File: config.mk
export PLATFORM = asap7
export DESIGN_NAME = keypad_scanner_flat
export DESIGN_NICKNAME = d
export VERILOG_FILES = /design/src/rtl/keypad_scanner_pkg.sv /design/src/rtl/keypad_scanner_if.sv /design/src/rtl/keypad_scanner_sync.sv /design/src/rtl/keypad_scanner.sv /design/src/flat_wrapper.sv
export SDC_FILE = /design/constraint.sdc
export NUM_CORES = 1
export LEC_CHECK = 0
export ABC_AREA = 1
export BUFFER_PORTS_ARGS = -buffer_cell BUFx3_ASAP7_75t_R
export CAP_MARGIN = 0
export CORE_MARGIN = 3
export CORE_UTILIZATION = 30
export CORNER = BC
export DETAILED_ROUTE_END_ITERATION = 10
export PLACE_DENSITY = 0.52
export SYNTH_ARGS = -nofsm -noshare
export SYNTH_HDL_FRONTEND = slang
export SYNTH_SLANG_ARGS = --single-unit
File: constraint.sdc
# times in ps, capacitances in fF
create_clock -name clock -period 310 [get_ports clock]
set_clock_uncertainty 10 [all_clocks]
set_input_delay 31 -clock clock [delete_from_list [all_inputs] [get_ports clock]]
set_output_delay 31 -clock clock [all_outputs]
set_load 0.5 [all_outputs]
File: src/rtl/keypad_scanner_pkg.sv
// keypad_scanner_pkg: key indices, operator codes, scanner state encoding and
// the row/column -> key decode helpers shared by the keypad scanner.
package keypad_scanner_pkg;

   typedef logic [4:0] key_t;

   localparam key_t KEY_0    = 5'd0;
   localparam key_t KEY_1    = 5'd1;
   localparam key_t KEY_2    = 5'd2;
   localparam key_t KEY_3    = 5'd3;
   localparam key_t KEY_4    = 5'd4;
   localparam key_t KEY_5    = 5'd5;
   localparam key_t KEY_6    = 5'd6;
   localparam key_t KEY_7    = 5'd7;
   localparam key_t KEY_8    = 5'd8;
   localparam key_t KEY_9    = 5'd9;
   localparam key_t KEY_ADD  = 5'd10;
   localparam key_t KEY_SUB  = 5'd11;
   localparam key_t KEY_MUL  = 5'd12;
   localparam key_t KEY_DIV  = 5'd13;
   localparam key_t KEY_EQ   = 5'd14;
   localparam key_t KEY_CLR  = 5'd15;
   localparam key_t KEY_BKSP = 5'd16;
   localparam key_t KEY_MS   = 5'd17;
   localparam key_t KEY_MR   = 5'd18;
   localparam key_t KEY_MC   = 5'd19;

   localparam logic [1:0] OP_ADD = 2'd0;
   localparam logic [1:0] OP_SUB = 2'd1;
   localparam logic [1:0] OP_MUL = 2'd2;
   localparam logic [1:0] OP_DIV = 2'd3;

   typedef enum logic [1:0] {
      ST_SCAN,
      ST_DEBOUNCE,
      ST_PRESSED
   } state_e;

   typedef struct packed {
      logic mc;
      logic mr;
      logic ms;
      logic bksp;
      logic clr;
      logic ex;
      logic op;
      logic dig;
   } pulses_t;

   function automatic key_t keymap(input logic [1:0] row, input logic [2:0] col);
      key_t k;
      k = KEY_0;
      case (row)
         2'd0: case (col)
            3'd0: k = KEY_1;
            3'd1: k = KEY_2;
            3'd2: k = KEY_3;
            3'd3: k = KEY_ADD;
            default: k = KEY_MC;
         endcase
         2'd1: case (col)
            3'd0: k = KEY_4;
            3'd1: k = KEY_5;
            3'd2: k = KEY_6;
            3'd3: k = KEY_SUB;
            default: k = KEY_MR;
         endcase
         2'd2: case (col)
            3'd0: k = KEY_7;
            3'd1: k = KEY_8;
            3'd2: k = KEY_9;
            3'd3: k = KEY_MUL;
            default: k = KEY_MS;
         endcase
         default: case (col)
            3'd0: k = KEY_CLR;
            3'd1: k = KEY_0;
            3'd2: k = KEY_EQ;
            3'd3: k = KEY_DIV;
            default: k = KEY_BKSP;
         endcase
      endcase
      return k;
   endfunction

   function automatic logic key_is_digit(input key_t k);
      return k <= KEY_9;
   endfunction

   function automatic logic key_is_op(input key_t k);
      return (k >= KEY_ADD) && (k <= KEY_DIV);
   endfunction

   function automatic logic key_repeats(input key_t k);
      return key_is_digit(k) || (k == KEY_BKSP);
   endfunction

   function automatic logic [1:0] key_op_code(input key_t k);
      logic [1:0] op;
      case (k)
         KEY_SUB: op = OP_SUB;
         KEY_MUL: op = OP_MUL;
         KEY_DIV: op = OP_DIV;
         default: op = OP_ADD;
      endcase
      return op;
   endfunction

   function automatic pulses_t key_pulses(input key_t k);
      pulses_t p;
      p = '0;
      if (key_is_digit(k))   p.dig = 1'b1;
      else if (key_is_op(k)) p.op  = 1'b1;
      else begin
         case (k)
            KEY_EQ:   p.ex   = 1'b1;
            KEY_CLR:  p.clr  = 1'b1;
            KEY_BKSP: p.bksp = 1'b1;
            KEY_MS:   p.ms   = 1'b1;
            KEY_MR:   p.mr   = 1'b1;
            default:  p.mc   = 1'b1;
         endcase
      end
      return p;
   endfunction

   function automatic logic [2:0] col_index(input logic [4:0] coln);
      logic [2:0] idx;
      idx = '0;
      for (int unsigned i = 0; i < 5; i++) begin
         if (!coln[i]) idx = 3'(i);
      end
      return idx;
   endfunction

endpackage

File: src/rtl/keypad_scanner_if.sv
// keypad_scanner_if: keypad matrix lines plus the key-class pulses and their
// digit/operator payload; master = scanner, slave = keypad/consumer side.
interface keypad_scanner_if;
   logic [3:0] row_n;
   logic [4:0] col_n;
   logic       dig_in;
   logic       op_in;
   logic       ex_in;
   logic       reset_in;
   logic       bksp_in;
   logic       MS_in;
   logic       MR_in;
   logic       MC_in;
   logic [3:0] digit;
   logic [1:0] op_code;

   modport master (
      input  row_n,
      output col_n, dig_in, op_in, ex_in, reset_in, bksp_in,
             MS_in, MR_in, MC_in, digit, op_code
   );

   modport slave (
      output row_n,
      input  col_n, dig_in, op_in, ex_in, reset_in, bksp_in,
             MS_in, MR_in, MC_in, digit, op_code
   );
endinterface

File: src/rtl/keypad_scanner_sync.sv
// keypad_sync: two-flop synchroniser for asynchronous inputs; resets to the
// idle (pulled-up) level so no phantom key is seen after reset.
module keypad_sync #(
   parameter int unsigned WIDTH = 4
) (
   input  logic             clk_i,
   input  logic             rst_i,
   input  logic [WIDTH-1:0] d_i,
   output logic [WIDTH-1:0] q_o
);
   logic [WIDTH-1:0] meta_q;
   logic [WIDTH-1:0] sync_q;

   always_ff @(posedge clk_i or posedge rst_i) begin
      if (rst_i) begin
         meta_q <= '1;
         sync_q <= '1;
      end else begin
         meta_q <= d_i;
         sync_q <= meta_q;
      end
   end

   assign q_o = sync_q;
endmodule

File: src/rtl/keypad_scanner.sv
// keypad_scanner: 4x5 keypad column scan, press/release debounce and key-class
// decode. Auto-repeat of digit/BKSP keys is built when KEYPAD_AUTOREPEAT_EN is defined.
module keypad_scanner
   import keypad_scanner_pkg::*;
#(
   parameter int unsigned SCAN_DIV     = 1000,
   parameter int unsigned DEBOUNCE_CNT = 8
`ifdef KEYPAD_AUTOREPEAT_EN
   ,
   parameter int unsigned REPEAT_DELAY = 64,
   parameter int unsigned REPEAT_RATE  = 16
`endif
) (
   input  logic             clock,
   input  logic             reset,
   keypad_scanner_if.master kp
);
   localparam int unsigned DIV_W = (SCAN_DIV > 1) ? $clog2(SCAN_DIV) : 1;
   localparam int unsigned CNT_W = (DEBOUNCE_CNT > 1) ? $clog2(DEBOUNCE_CNT) : 1;
   localparam logic [DIV_W-1:0] DIV_LAST = DIV_W'(SCAN_DIV - 1);

   state_e           state_q;
   logic [4:0]       coln_q;
   logic [1:0]       row_q;
   logic [DIV_W-1:0] div_q;
   logic [CNT_W-1:0] cnt_q;
   pulses_t          pls_q;
   logic [3:0]       digit_q;
   logic [1:0]       op_q;

   logic [3:0] rows_s;
   logic [3:0] low;
   logic [1:0] row_enc;
   logic [1:0] row_sel;
   logic [2:0] col_idx;
   logic       sample;
   logic       one_low;
   logic       all_high;
   logic       same_row;
   logic       cnt_done;
   logic       accept;
   logic       fire;
   logic       rep_fire;
   key_t       fire_key;

   keypad_sync #(.WIDTH(4)) u_sync (
      .clk_i (clock),
      .rst_i (reset),
      .d_i   (kp.row_n),
      .q_o   (rows_s)
   );

   always_comb begin
      low      = ~rows_s;
      sample   = (div_q == DIV_LAST);
      one_low  = $onehot(low);
      all_high = (low == '0);
      row_enc  = '0;
      for (int unsigned i = 0; i < 4; i++) begin
         if (low[i]) row_enc = 2'(i);
      end
      same_row = one_low && (row_enc == row_q);
      cnt_done = (32'(cnt_q) + 32'd1) >= DEBOUNCE_CNT;
      col_idx  = col_index(coln_q);
      row_sel  = (state_q == ST_SCAN) ? row_enc : row_q;
      fire_key = keymap(row_sel, col_idx);
      // A single debounce sample is enough to accept straight from SCAN
      accept   = sample && (((state_q == ST_SCAN) && one_low && (DEBOUNCE_CNT <= 1)) ||
                            ((state_q == ST_DEBOUNCE) && same_row && cnt_done));
      fire     = accept || rep_fire;
   end

`ifdef KEYPAD_AUTOREPEAT_EN
   localparam int unsigned REP_MAX = (REPEAT_DELAY > REPEAT_RATE) ? REPEAT_DELAY : REPEAT_RATE;
   localparam int unsigned REP_W   = (REP_MAX > 1) ? $clog2(REP_MAX) : 1;

   logic [REP_W-1:0] rep_q;
   logic             rep_first_q;
   logic             rep_stop_q;
   logic             rep_due;

   always_comb begin
      rep_due  = (32'(rep_q) + 32'd1) >= (rep_first_q ? REPEAT_DELAY : REPEAT_RATE);
      rep_fire = sample && (state_q == ST_PRESSED) && !all_high && !rep_stop_q &&
                 key_repeats(fire_key) && rep_due;
   end

   // The first all-open sample of a release ends repeating for this press
   always_ff @(posedge clock or posedge reset) begin
      if (reset) begin
         rep_q       <= '0;
         rep_first_q <= 1'b1;
         rep_stop_q  <= 1'b0;
      end else if (sample) begin
         if (state_q != ST_PRESSED) begin
            rep_q       <= '0;
            rep_first_q <= 1'b1;
            rep_stop_q  <= 1'b0;
         end else if (all_high) begin
            rep_stop_q  <= 1'b1;
         end else if (!rep_stop_q) begin
            if (rep_fire) begin
               rep_q       <= '0;
               rep_first_q <= 1'b0;
            end else begin
               rep_q <= rep_q + 1'b1;
            end
         end
      end
   end
`else
   assign rep_fire = 1'b0;
`endif

   always_ff @(posedge clock or posedge reset) begin
      if (reset) begin
         state_q <= ST_SCAN;
         coln_q  <= 5'b11110;
         row_q   <= '0;
         div_q   <= '0;
         cnt_q   <= '0;
         pls_q   <= '0;
         digit_q <= '0;
         op_q    <= OP_ADD;
      end else begin
         div_q <= (div_q == DIV_LAST) ? '0 : div_q + 1'b1;
         pls_q <= fire ? key_pulses(fire_key) : '0;
         if (fire && key_is_digit(fire_key)) digit_q <= fire_key[3:0];
         if (fire && key_is_op(fire_key))    op_q    <= key_op_code(fire_key);
         if (sample) begin
            unique case (state_q)
               ST_SCAN, ST_DEBOUNCE: begin
                  if (accept) begin
                     state_q <= ST_PRESSED;
                     row_q   <= row_sel;
                     cnt_q   <= '0;
                  end else if ((state_q == ST_SCAN) && one_low) begin
                     state_q <= ST_DEBOUNCE;
                     row_q   <= row_enc;
                     cnt_q   <= CNT_W'(1);
                  end else if ((state_q == ST_DEBOUNCE) && same_row) begin
                     cnt_q <= cnt_q + 1'b1;
                  end else begin
                     state_q <= ST_SCAN;
                     coln_q  <= {coln_q[3:0], coln_q[4]};
                     cnt_q   <= '0;
                  end
               end
               ST_PRESSED: begin
                  if (all_high) begin
                     if (cnt_done) begin
                        state_q <= ST_SCAN;
                        coln_q  <= {coln_q[3:0], coln_q[4]};
                        cnt_q   <= '0;
                     end else begin
                        cnt_q <= cnt_q + 1'b1;
                     end
                  end else begin
                     cnt_q <= '0;
                  end
               end
               default: state_q <= ST_SCAN;
            endcase
         end
      end
   end

   assign kp.col_n    = coln_q;
   assign kp.dig_in   = pls_q.dig;
   assign kp.op_in    = pls_q.op;
   assign kp.ex_in    = pls_q.ex;
   assign kp.reset_in = pls_q.clr;
   assign kp.bksp_in  = pls_q.bksp;
   assign kp.MS_in    = pls_q.ms;
   assign kp.MR_in    = pls_q.mr;
   assign kp.MC_in    = pls_q.mc;
   assign kp.digit    = digit_q;
   assign kp.op_code  = op_q;
endmodule

File: src/flat_wrapper.sv
// flat-port wrapper written by rule: the top's interface ports become plain ports
module keypad_scanner_flat import keypad_scanner_pkg::*;
#(
   parameter int unsigned SCAN_DIV     = 1000,
   parameter int unsigned DEBOUNCE_CNT = 8

)
  (clock, reset, kp_row_n, kp_col_n, kp_dig_in, kp_op_in, kp_ex_in, kp_reset_in, kp_bksp_in, kp_MS_in, kp_MR_in, kp_MC_in, kp_digit, kp_op_code);
  keypad_scanner_if kp_i ();
  input  logic clock;
  input  logic reset;
  input wire logic [$bits(kp_i.row_n)-1:0] kp_row_n;
  output wire logic [$bits(kp_i.col_n)-1:0] kp_col_n;
  output wire logic [$bits(kp_i.dig_in)-1:0] kp_dig_in;
  output wire logic [$bits(kp_i.op_in)-1:0] kp_op_in;
  output wire logic [$bits(kp_i.ex_in)-1:0] kp_ex_in;
  output wire logic [$bits(kp_i.reset_in)-1:0] kp_reset_in;
  output wire logic [$bits(kp_i.bksp_in)-1:0] kp_bksp_in;
  output wire logic [$bits(kp_i.MS_in)-1:0] kp_MS_in;
  output wire logic [$bits(kp_i.MR_in)-1:0] kp_MR_in;
  output wire logic [$bits(kp_i.MC_in)-1:0] kp_MC_in;
  output wire logic [$bits(kp_i.digit)-1:0] kp_digit;
  output wire logic [$bits(kp_i.op_code)-1:0] kp_op_code;
  assign kp_i.row_n = kp_row_n;
  assign kp_col_n = kp_i.col_n;
  assign kp_dig_in = kp_i.dig_in;
  assign kp_op_in = kp_i.op_in;
  assign kp_ex_in = kp_i.ex_in;
  assign kp_reset_in = kp_i.reset_in;
  assign kp_bksp_in = kp_i.bksp_in;
  assign kp_MS_in = kp_i.MS_in;
  assign kp_MR_in = kp_i.MR_in;
  assign kp_MC_in = kp_i.MC_in;
  assign kp_digit = kp_i.digit;
  assign kp_op_code = kp_i.op_code;
  keypad_scanner #(.SCAN_DIV(SCAN_DIV), .DEBOUNCE_CNT(DEBOUNCE_CNT)) u_core (.clock(clock), .reset(reset), .kp(kp_i));
endmodule
==> metrics, run 1 <==
outcome=finished, final reports clean; Core ar.=about 130 um2; Clock transition at path regs=20 ps; CP Cell Sequence=NOR2x2 > AND2x2 > NAND2x1 > NOR2x2 > INVx4 > AO21x2 > NOR2x2 > AND2x4 > OAI21x1; leakage power=23.3 nW; n_diodes=0; wire length per cell=~1.5 um; largest net degree at the start of global routing=28; Die Y=~18 um; HP Class=input port to asynchronous set/reset pin; final setup fails=0; pwr dens=6290 nW/um2; Port Buffer Count=24; drt pass-1 iters=2; Worst-Margin Slew=around 72 ps; first-pass GRT wire length=approximately 1100 um; reg-to-reg slack, setup=55 ps; crit path DAT=about 270 ps; max-capacitance violation count=0; First DRT Iteration DRCs=19; count of warnings emitted by yosys=1; gr ovfl total=0; final net count=377; WL final=688 um; Crit path depth=9; final hold violation count=0; Die ar.=slightly above 300 um2; Reg-to-Reg Start=u_core.div_q[0]; die width=about 18 um; Main synth FF type=DFFASRHQNx1; FF-to-FF End=u_core.kp.col_n[3]; Global Route Usage Sum=0.0283; most used cell, CP=NOR2x2; CP Launch Type=flip-flop; FF-to-FF path depth=9; Max Freq=3930 MHz; top cells by area, synth=DFFASRHQNx1 (42%), NAND2x1 (8.8%), OAI21x1 (6.8%), NOR2x1 (6.4%), INVx1 (6.0%); XOR/XNOR Fraction of Synth Area=0.0287; clock sink total=44; Max Slew Vio Count=0; crit path capture type=flip-flop; most frequent cells in the layout=INVx1 (54), DFFASRHQNx1 (44), TIEHIx1 (44); CP delay by family, top=simple AND/OR/NAND/NOR gates; # placed instances=433; Critical Path End=u_core.kp.col_n[3]; relative slew slack=0.776; Finished Layout Cells=about 450; Pwr Total=0.297 mW; Syn Area/Cell=~0.14 um2; Crit path buffers/inverters=1; fin crit period=255 ps; post-synthesis sequential area ratio=0.420; Post-CTS Resized=0; vias in the first global route=roughly 2300; worst setup path start=u_core.div_q[0]; adder-cell area share of the yosys netlist=0; simple-gate area share of the yosys netlist=0.302; via count=2445; CTS buffer count=5; # rows=41; Worst Path Required=around 330 ps; asr flop ratio synth=1.00; dpl hpwl=561 um; most common cell after layout, fill and taps aside=INVx1; RePlAce Congestion=0.526; CTS tree=built; CP max stage delay=56 ps; Worst Slack Setup Final=55.5 ps; root buffer cell=BUFx4; CTS HTree Levels=2; via/cell ratio=5.39; Crit Path Max Fanout=7; largest family of logic cells by synthesized area=simple AND/OR/NAND/NOR gates; flops & latches, synth=44; crit share post-route=0.821; Netlist cell types=35; Crit Path Class=flip-flop to flip-flop; CP max stage cell=DFFASRHQNx1; Initial Util=0.313; setup_tns=0 ps; drt drc=0; I/O pin total=25; Compound-Gate Fraction of Synth Area=0.155; antenna viol nets, final=0; Max clock buf depth=2; Worst-Skew Late Latency=43 ps; Setup Slack @ Placement=slightly below 60 ps; layout cell share with drive strength beyond 1=0.228; area grow syn2layout=19.2%; Yosys top cell by area=DFFASRHQNx1; RSZ-0062 raised after global routing=false; maximum VDD drop=1740 uV; mapped cell area=a little under 40 um2; cells after synthesis=289; top-area cell type share of the netlist area=0.420
tightest hold or removal path: cells and delay by family:
family	cells	cell delay [ps]
buffers and inverters	4	51
stage by stage:
stage | utilization | instance area, um2 | hold WS, ps
6_report | 0.373 | 47.3 | 5.93
5_1_grt | 0.373 | 47.3 | 6.45
4_1_cts | 0.373 | 47.3 | 6.37
3_5_place_dp | 0.359 | 45.5 | 21.1
3_3_place_gp | 0.359 | 45.5 | 21.0
2_1_floorplan | - | 41.6 | 11.0
cell families (layout without fill, tap and decap cells):
| family | Yosys count | count (layout) |
|---|---|---|
| and+or+nand+nor | 115 | 115 |
| buffers and inverters | 68 | 108 |
| AOI/OAI and AO/OA | 54 | 54 |
| DFF | 44 | 44 |
| xor gates and xnor gates | 7 | 7 |
| other | 1 | 44 |
per-layer routing:
layer	GRT usage	up-vias	routed length, um
M6	0	0	0
M5	0.00630	0	10
M1	-	1009	-
M7	0	-	0
M3	0.0519	73	311
M4	0.0141	14	63
M2	0.0660	1349	302
synthesized netlist by cell type, types with 3 or more instances:
master,n
OR4x1,3
AO21x1,8
AOI21x1,14
NAND2x1,40
OA21x2,3
AND2x2,7
NOR2x1,29
OAI21x1,23
NOR3x1,3
XOR2x2,6
BUFx3,3
DFFASRHQNx1,44
AND3x1,5
INVx1,54
NAND3x1,11
NOR2x2,5
NAND2x2,3
power breakdown:
group / switching (mW) / internal, mW / leakage, nW
clock network: 0.0714 / 0.0594 / 0.641
logic: 0.0223 / 0.0106 / 18.1
registers: 0.00274 / 0.131 / 4.63
total: 0.0965 / 0.201 / 23.3
sequential cells by signal, summed over array words and instances, names as in the netlist, 2 cells and up:
signal,flops
u_core.kp.col_n,5
u_core.kp.op_code,2
u_core.div_q,10
u_core.u_sync.q_o,4
u_core.state_q,2
u_core.u_sync.meta_q,4
u_core.cnt_q,3
u_core.kp.digit,4
u_core.row_q,2
cell type report:
| class | count | area [um2] |
|---|---|---|
| clock inverter | 1 | 0.0875 |
| sequential | 44 | 16.7 |
| tap | 82 | 2.39 |
| multi-input combinational | 176 | 19.3 |
| tie | 44 | 1.92 |
| timing repair buffer | 40 | 3.31 |
| clock buffer | 7 | 0.758 |
| fill | 625 | 79.4 |
| inverter | 60 | 2.84 |
worst min-delay path by stage:
stage	start	to	depth (start not counted)
finish	reset	u_core.div_q[2]	4
CTS	reset	u_core.div_q[2]	4
global placement	u_core.u_sync.meta_q[1]	u_core.u_sync.q_o[1]	1
detailed placement	u_core.u_sync.meta_q[1]	u_core.u_sync.q_o[1]	1
global route	reset	u_core.div_q[2]	4
floorplan	kp_row_n[0]	u_core.u_sync.meta_q[0]	0
timing repair:
item | CTS | global route
endpoints found under the hold margin | 17 | 0
hold buffers | 13 | 0
setup buffers | 0 | 0
Power figures use the tool's default switching activity.
==> run 2: changes to the inputs <==
==> constraint.sdc (replaced) <==
# times in ps, capacitances in fF
create_clock -name clock -period 260 [get_ports clock]
set_clock_uncertainty 10 [all_clocks]
set_input_delay 26 -clock clock [delete_from_list [all_inputs] [get_ports clock]]
set_output_delay 26 -clock clock [all_outputs]
set_load 0.5 [all_outputs]
==> run 2 against run 1 <==
  * Non-clock buffer count up 5
  * Utilization up 0.33 points
  * Clock power is 22% higher
  * Register-to-register slack worse by 40 ps
  * Hold slack got worse by 5.1 ps
  * Sequential power rose by 19%
  * Global-route usage is 0.19 points higher
  * Via count up 0.37%
  * Count of clock-buffer cells in the layout is the same
  * Sequential share of layout area decreased by 0.31 points
  * Critical path type unchanged
==> metrics, run 2 (synthesis gave the netlist of run 1 again) <==
crit share post-route=0.939; Crit path buffers/inverters=0; Max clock buf depth=2; leakage power=24.1 nW; Crit Path Class=flip-flop to flip-flop; Crit Path Max Fanout=9; FF-to-FF End=u_core.row_q[0]; Critical Path End=u_core.row_q[0]; HP Class=input port to asynchronous set/reset pin; root buffer cell=BUFx4; Clock transition at path regs=18 ps; final setup fails=0; via/cell ratio=5.36; Die Y=17.5 um; Die ar.=306 um2; most common cell after layout, fill and taps aside=INVx1; gr ovfl total=0; drt pass-1 iters=2; vias in the first global route=2368; CP Cell Sequence=AOI21x1 > XOR2x1 > NOR3x2 > NAND2x2 > AO21x1 > NAND2x1 > OAI21x1; antenna viol nets, final=0; max-capacitance violation count=0; RePlAce Congestion=~0.53; Crit path depth=7; die width=17.5 um; # rows=41; M2 WL=about 310 um; Worst-Skew Late Latency=43 ps; setup_tns=0 ps; CP max stage delay=66 ps; final hold violation count=0; First DRT Iteration DRCs=45; Global Route Usage Sum=0.0302; CP Launch Type=flip-flop; wire length per cell=1.55 um; drt drc=0; first-pass GRT wire length=1180 um; dpl hpwl=577 um; most frequent cells in the layout=INVx1 (54), DFFASRHQNx1 (44), TIEHIx1 (44); clock sink total=44; Initial Util=0.313; M3 wire len=about 330 um; largest net degree at the start of global routing=21; maximum VDD drop=around 1800 uV; Core ar.=127 um2; Max Slew Vio Count=0; Max Freq=4100 MHz; crit path capture type=flip-flop; final net count=382; area grow syn2layout=20.2%; Pwr Total=0.359 mW; Worst Path Required=roughly 280 ps; fin crit period=around 240 ps; crit path DAT=264 ps; RSZ-0062 raised after global routing=false; pwr dens=7520 nW/um2; final instance area=roughly 48 um2; Post-CTS Setup Bufs=0; relative slew slack=0.595; CP max stage cell=DFFASRHQNx1; Largest Register=u_core.div_q; M4 routed WL=60 um; dpl cell area=roughly 46 um2; worst setup path start=u_core.u_sync.q_o[3]; n_diodes=0; CP delay by family, top=flip-flops; Worst-Margin Slew=130 ps; layout cell share with drive strength beyond 1=0.237; I/O pin total=25; via count=2454; Reg-to-Reg Start=u_core.u_sync.q_o[3]; Port Buffer Count=24; reg-to-reg slack, setup=16 ps; CTS HTree Levels=2; outcome=finished, final reports clean; WL final=708 um; FF-to-FF path depth=7; CTS buffer count=5; CTS tree=built; Largest register FFs=10
[run 2: metal layers]
layer,vias up,track usage,share of wire
M6,0,0,0
M1,1018,-,-
M2,1371,0.0681,0.44
M5,0,0.00670,0.017
M4,14,0.0179,0.085
M3,51,0.0553,0.46
M7,-,0,0
[run 2: how the worst min path moves through the flow]
stage | slack (ps) | cells past startpoint | start | end
finish | 0.9 | 2 | reset | u_core.kp.col_n[0]
global placement | 16 | 1 | kp_row_n[0] | u_core.u_sync.meta_q[0]
floorplan | 6 | 0 | kp_row_n[0] | u_core.u_sync.meta_q[0]
CTS | 0.07 | 2 | reset | u_core.kp.col_n[0]
global route | 2 | 2 | reset | u_core.kp.col_n[0]
detailed placement | 16 | 1 | kp_row_n[0] | u_core.u_sync.meta_q[0]
[run 2: where the power goes]
part	switching (mW)	leakage [nW]	internal (mW)
sequential	0.00307	4.63	0.156
combinational	0.0267	18.8	0.0127
clock	0.0828	0.652	0.0771
[run 2: per-stage QoR]
stage | cells | hold slack, ps | utilization | setup slack (ps)
6_report | 458 | 0.870 | 0.377 | 15.8
3_3_place_gp | 439 | 16.3 | 0.363 | 20.0
2_1_floorplan | 332 | 6.03 | - | 27.5
5_1_grt | 458 | 1.61 | 0.377 | 6.03
4_1_cts | 458 | 0.0719 | 0.377 | 15.8
3_5_place_dp | 439 | 16.4 | 0.363 | 17.8
[run 2: final cells by class]
class	instances	area, um2
Clock buffer	7	0.816
Fill cell	653	79.0
Inverter	60	2.84
Multi-Input combinational cell	176	19.3
Sequential cell	44	16.7
Tap cell	82	2.39
Tie cell	44	1.92
Timing Repair Buffer	45	3.76
[run 2: worst register-to-register path, stage by stage, from the launching register on]
cell	delay [ps]
DFFASRHQNx1	66
AOI21x1	31
XOR2x1	27
NOR3x2	20
NAND2x2	31
AO21x1	29
NAND2x1	12
OAI21x1	7
[run 2: repair_timing]
action | CTS | global route
gates resized for setup | 0 | 0
hold buffers | 12 | 0
endpoints found under the hold margin | 4 | 0
